<file path="config.mk">
export PLATFORM = ihp-sg13g2
export DESIGN_NAME = ioread_capture
export DESIGN_NICKNAME = d
export VERILOG_FILES = /design/src/rtl/ioread_pkg.sv /design/src/rtl/sw_debounce.sv /design/src/rtl/ioread_capture.sv
export SDC_FILE = /design/constraint.sdc
export NUM_CORES = 1
export LEC_CHECK = 0
export ABC_AREA = 1
export BUFFER_PORTS_ARGS = -buffer_cell sg13g2_buf_2
export CAP_MARGIN = 20
export CORE_UTILIZATION = 35
export DETAILED_ROUTE_END_ITERATION = 10
export SLEW_MARGIN = 10
export SYNTH_ARGS = -nofsm -noshare
export SYNTH_HDL_FRONTEND = slang
export SYNTH_HIERARCHICAL = 1
export SYNTH_SLANG_ARGS = --single-unit
</file>
<file path="constraint.sdc">
create_clock -name clk -period 1.4 [get_ports clk]
set_input_delay 0 -clock clk [delete_from_list [all_inputs] [get_ports clk]]
set_output_delay 0 -clock clk [all_outputs]
set_load 0.05 [all_outputs]
</file>
<file path="src/rtl/ioread_pkg.sv">
// ioread_pkg: shared defaults and helpers for the switch-input capture slice.
//   DEF_DATA_W / DEF_NUM_CH / DEF_DEBOUNCE_CYC : default parameter values
//   ch_idx_w(n) : channel index width, max(1, $clog2(n))
package ioread_pkg;

  localparam int DEF_DATA_W       = 8;
  localparam int DEF_NUM_CH       = 2;
  localparam int DEF_DEBOUNCE_CYC = 16;

  function automatic int ch_idx_w(input int n);
    int w;
    w = $clog2(n);
    return (w < 1) ? 1 : w;
  endfunction

endpackage

</file>
<file path="src/rtl/sw_debounce.sv">
// sw_debounce: two-flop synchroniser followed by a whole-word debouncer.
//   clk, reset : clock, synchronous active-high reset
//   sw_in      : raw asynchronous switch bus
//   sw_stable  : debounced value, updated after DEBOUNCE_CYC stable cycles
module sw_debounce #(
  parameter int DATA_W       = 8,
  parameter int DEBOUNCE_CYC = 16
) (
  input  logic              clk,
  input  logic              reset,
  input  logic [DATA_W-1:0] sw_in,
  output logic [DATA_W-1:0] sw_stable
);

  localparam int CNT_W = $clog2(DEBOUNCE_CYC + 1);
  localparam logic [CNT_W-1:0] CNT_MAX = CNT_W'(DEBOUNCE_CYC - 1);

  logic [DATA_W-1:0] sync1;
  logic [DATA_W-1:0] sync2;
  logic [DATA_W-1:0] cand;
  logic [CNT_W-1:0]  cnt;

  // Any bit difference restarts the whole word; once the count reaches its
  // terminal value it saturates and keeps reloading sw_stable from cand.
  always_ff @(posedge clk) begin
    if (reset) begin
      sync1     <= '0;
      sync2     <= '0;
      cand      <= '0;
      cnt       <= '0;
      sw_stable <= '0;
    end else begin
      sync1 <= sw_in;
      sync2 <= sync1;
      if (sync2 != cand) begin
        cand <= sync2;
        cnt  <= '0;
      end else if (cnt == CNT_MAX) begin
        sw_stable <= cand;
      end else begin
        cnt <= cnt + 1'b1;
      end
    end
  end

endmodule

</file>
<file path="src/rtl/ioread_capture.sv">
// ioread_capture: debounced switch capture with per-channel registers,
// sticky new-data flags and a registered one-cycle read response.
//   clk, reset : clock, synchronous active-high reset
//   sw_in      : raw switch bus
//   ior/ior_ch : capture strobe and target channel
//   rd/rd_ch   : read request and source channel
//   rd_data    : registered read data (holds when no read)
//   rd_valid   : one-cycle pulse per read
//   new_flags  : per-channel "captured since last read"
//   sw_stable  : current debounced switch value
module ioread_capture
  import ioread_pkg::*;
#(
  parameter  int DATA_W       = DEF_DATA_W,
  parameter  int NUM_CH       = DEF_NUM_CH,
  parameter  int DEBOUNCE_CYC = DEF_DEBOUNCE_CYC,
  localparam int CH_W         = ch_idx_w(NUM_CH)
) (
  input  logic              clk,
  input  logic              reset,
  input  logic [DATA_W-1:0] sw_in,
  input  logic              ior,
  input  logic [CH_W-1:0]   ior_ch,
  input  logic              rd,
  input  logic [CH_W-1:0]   rd_ch,
  output logic [DATA_W-1:0] rd_data,
  output logic              rd_valid,
  output logic [NUM_CH-1:0] new_flags,
  output logic [DATA_W-1:0] sw_stable
);

  logic [DATA_W-1:0] cap [NUM_CH];
  logic [NUM_CH-1:0] cap_hit;
  logic [NUM_CH-1:0] rd_hit;
  logic [DATA_W-1:0] rd_mux;

  sw_debounce #(
    .DATA_W       (DATA_W),
    .DEBOUNCE_CYC (DEBOUNCE_CYC)
  ) u_debounce (
    .clk       (clk),
    .reset     (reset),
    .sw_in     (sw_in),
    .sw_stable (sw_stable)
  );

  // Per-channel decode replaces a range check: an out-of-range index simply
  // matches no channel, so it writes nothing, clears nothing and reads 0.
  always_comb begin
    cap_hit = '0;
    rd_hit  = '0;
    rd_mux  = '0;
    for (int unsigned i = 0; i < NUM_CH; i++) begin
      cap_hit[i] = ior && (ior_ch == CH_W'(i));
      rd_hit[i]  = rd && (rd_ch == CH_W'(i));
      if (rd_ch == CH_W'(i)) rd_mux = cap[i];
    end
  end

  always_ff @(posedge clk) begin
    if (reset) begin
      for (int unsigned i = 0; i < NUM_CH; i++) cap[i] <= '0;
      new_flags <= '0;
      rd_data   <= '0;
      rd_valid  <= 1'b0;
    end else begin
      rd_valid <= rd;
      if (rd) rd_data <= rd_mux;
      for (int unsigned i = 0; i < NUM_CH; i++) begin
        if (cap_hit[i]) begin
          cap[i]       <= sw_stable;
          new_flags[i] <= 1'b1;
        end else if (rd_hit[i]) begin
          new_flags[i] <= 1'b0;
        end
      end
    end
  end

endmodule

</file>
==> flow_metrics.env <==
export IMPL_status="finished with violations"
export IMPL_violations="fanout limit"
export IMPL_rsz0062_at_grt="no"
export IMPL_r2r_end="u_debounce/sw_stable[7]$_SDFFE_PP0P_"
export IMPL_drt_iter0_markers=82
export IMPL_grt_pass1_vias=2000
export IMPL_gp_congestion=0.462
export IMPL_drv_fanout=1
export IMPL_worst_path_max_delay_cell="nand3_1"
export IMPL_layout_drive_gt1_share_pct=13.9
export IMPL_max_slew_margin_pct=88.9
export IMPL_hold_path_class="primary input to flip-flop"
export IMPL_grtUsageTotal_pct=4.40
export IMPL_area_delta_synth_final_pct=24.9
export IMPL_critPathMaxStageDelay_ns=0.28
export IMPL_synthTopCellsByCount="64 x dfrbpq_1, 39 x nand2_1, 31 x nor2b_1, 30 x nand3_1, 28 x inv_1"
export IMPL_cp_startpoint="u_debounce/cnt[0]$_SDFFE_PP0N_"
export IMPL_endpoint="u_debounce/sw_stable[7]$_SDFFE_PP0P_"
export IMPL_worst_clock_skew_ns=0.00381
export IMPL_avgSynthCellArea_um2=17.9
export IMPL_cts_sinks=64
export IMPL_dr_max_layer_used="Metal4"
export IMPL_synth_most_common_cell="dfrbpq_1"
export IMPL_hold_viol_final=0
export IMPL_root_buffer="buf_4"
export IMPL_crit_buf_inv=0
export IMPL_wl_metal3_um=2920
export IMPL_ys_flop_type="dfrbpq_1"
export IMPL_finalCriticalPeriod_ns=1.13
export IMPL_tightest_slew_ns=0.279
export IMPL_slew_viol_final=0
export IMPL_finalCritPeriodShare_pct=80.5
export IMPL_start_kind="flip-flop"
export IMPL_fp_dieArea_um2=24100
export IMPL_vias=1974
export IMPL_crit_path_cell_trace="nand3_1, nor3_2, nand3_1, nand2b_1, nor2b_1"
export IMPL_clk_latency_ns=0.33
export IMPL_cts_tree="done"
export IMPL_peakVddDrop_mv=7.11
export IMPL_start_util_pct=36.0
export IMPL_cts_buffers=17
export IMPL_cp_common_cell="nand3_1"
export IMPL_rows=31
export IMPL_path_depth=5
export IMPL_drt_drc_violations_left=0
export IMPL_post_cts_setup_buffer_count=0
export IMPL_crit_family="simple AND/OR/NAND/NOR gates"
export IMPL_dieHeight_um=155
export IMPL_dpl_cell_count=381
export IMPL_crit_required_ns=1.61
export IMPL_critical_path_class="flip-flop to flip-flop"
export IMPL_ant_nets=0
export IMPL_pin_count=33
export IMPL_synth_top_area_share_pct=61.9
export IMPL_netlist_area_um2=5070
export IMPL_grt_max_degree=17
export IMPL_vias_per_cell=4.80
export IMPL_htree_levels=4
export IMPL_instances_no_fill=411
export IMPL_ys_seq_area_share_pct=61.9
export IMPL_setup_viol=0
export IMPL_die_w_um=155
export IMPL_synth_cells=283
export IMPL_max_cap_violations=0
export IMPL_io_buffers=32
export IMPL_ys_types=23
export IMPL_worst_r2r_path_depth=5
export IMPL_finalNetCount=427
export IMPL_hold_ws_ns=0.192
export IMPL_clkTransAtPathRegs_ns=0.03
export IMPL_first_pass_iters=4
export IMPL_finalSetupTns_ns=0
export IMPL_metal4_length_um=47
export IMPL_num_antenna_cells=0
export IMPL_yosys_area_top_type="dfrbpq_1"
export IMPL_ys_top_cells_by_area="dfrbpq_1 62%, nand2_1 5.6%, nor2b_1 5.6%, nand3_1 5.4%, nor2_1 3.7%"
export IMPL_core_area_um2=14100
export IMPL_routed_wirelength_um=7100
export IMPL_routedWlPerCell_um=17.3
export IMPL_cp_end_kind="flip-flop"
export IMPL_fmax_mhz=887
export IMPL_critPathArrivalTime_ns=1.34
export IMPL_rrSetupSlack_ns=0.27
export IMPL_yosys_warnings=4
export IMPL_p_leak_nw=514
export IMPL_wl_metal2_um=4120
export IMPL_synth_seq_cells=64
export IMPL_dp_hpwl_um=5320
export IMPL_taps=0
export IMPL_grt_pass1_wl_um=11700
export IMPL_grt_ovfl_total=0
export IMPL_critPathMaxFanout=8
export IMPL_power_per_cell_area_nw_per_um2=636
export IMPL_r2r_start="u_debounce/cnt[0]$_SDFFE_PP0N_"
export IMPL_antenna_found_initial=0
export IMPL_cts_buffer_depth=2
-- stage by stage --
| stage | area (um2) | total power [W] | utilization, % | worst slack, ns |
|---|---|---|---|---|
| 4_1_cts | 6330 | 0.00406 | 45.0 | 0.255 |
| 5_1_grt | 6330 | 0.00417 | 45.0 | 0.100 |
| 3_5_place_dp | 5720 | 0.00268 | 40.7 | 0.264 |
| 2_1_floorplan | 5520 | 0.00265 | - | 0.487 |
| 6_report | 6330 | 0.00402 | 45.0 | 0.273 |
| 3_3_place_gp | 5720 | 0.00267 | 40.7 | 0.285 |
-- sequential cells by signal (all words and copies together), names as in the netlist --
name and flops:
cap 16, rd_data 8, u_debounce/cand 8, u_debounce/sw_stable 8, u_debounce/sync1 8, u_debounce/sync2 8
u_debounce/cnt 5, new_flags 2, rd_valid 1
-- placed cells by master (no fill, tap or decap) --
cell,n
buf_1,14
o21ai_1,18
inv_1,28
xnor2_1,10
nor3_2,1
nand2_1,39
nand4_1,1
dfrbpq_1,64
buf_4,1
a21oi_1,7
nor2b_1,31
nand2_2,3
nand2b_1,2
tiehi,64
buf_2,32
nor3_1,7
inv_4,2
nor2_1,26
buf_8,16
nand3_1,30
nor2b_2,1
inv_2,1
dlygate4sd3_1,13
-- routing by layer --
| metal | vias to the layer above | GRT usage, % |
|---|---|---|
| Metal3 | 14 | 6.88 |
| Metal5 | - | 0 |
| Metal1 | 1143 | - |
| Metal2 | 817 | 11.2 |
| Metal4 | 0 | 0 |
-- report_power, final --
group	switching [W]	internal [W]	total, W
combinational	0.0000943	0.0000658	0.000160
sequential	0.00000962	0.00251	0.00252
clock	0.000484	0.000859	0.00134
total	0.000588	0.00344	0.00402
-- how the worst min path moves through the flow --
stage	from	cells past startpoint	end
floorplan	sw_in[2]	1	u_debounce/sync1[2]$_SDFF_PP0_
detailed placement	sw_in[4]	2	u_debounce/sync1[4]$_SDFF_PP0_
finish	sw_in[5]	3	u_debounce/sync1[5]$_SDFF_PP0_
CTS	sw_in[1]	3	u_debounce/sync1[1]$_SDFF_PP0_
global route	sw_in[5]	3	u_debounce/sync1[5]$_SDFF_PP0_
global placement	sw_in[6]	2	u_debounce/sync1[6]$_SDFF_PP0_
-- kinds of logic after synthesis --
family                 Yosys count  share of synthesized area [%]
AND/OR/NAND/NOR                141                           23.3
flip-flops                      64                           61.9
buffers and inverters           41                           7.20
AO/OA/AOI/OAI                   25                           4.48
XOR/XNOR                        10                           2.87
other                            2                          0.287
-- final cells by class --
cell class	instances	area, um2
fillers	847	7730
flip-flops and latches	64	3140
multi-input cells	176	1550
repair buffers	59	604
tie cells	64	464
clock buffers	17	392
inverters	31	181
-- worst register-to-register path, delay by kind of cell, from the launching register on --
kind / cells / stage delay (ns)
flip-flops: 1 / 0.21
AND/OR/NAND/NOR: 5 / 0.80
-- repair_timing --
action	4_1_cts	5_1_grt
gates resized for setup	0	0
endpoints found under the hold margin	16	0
hold buffers	13	0
No activity file was read; power rests on OpenSTA's default activity.
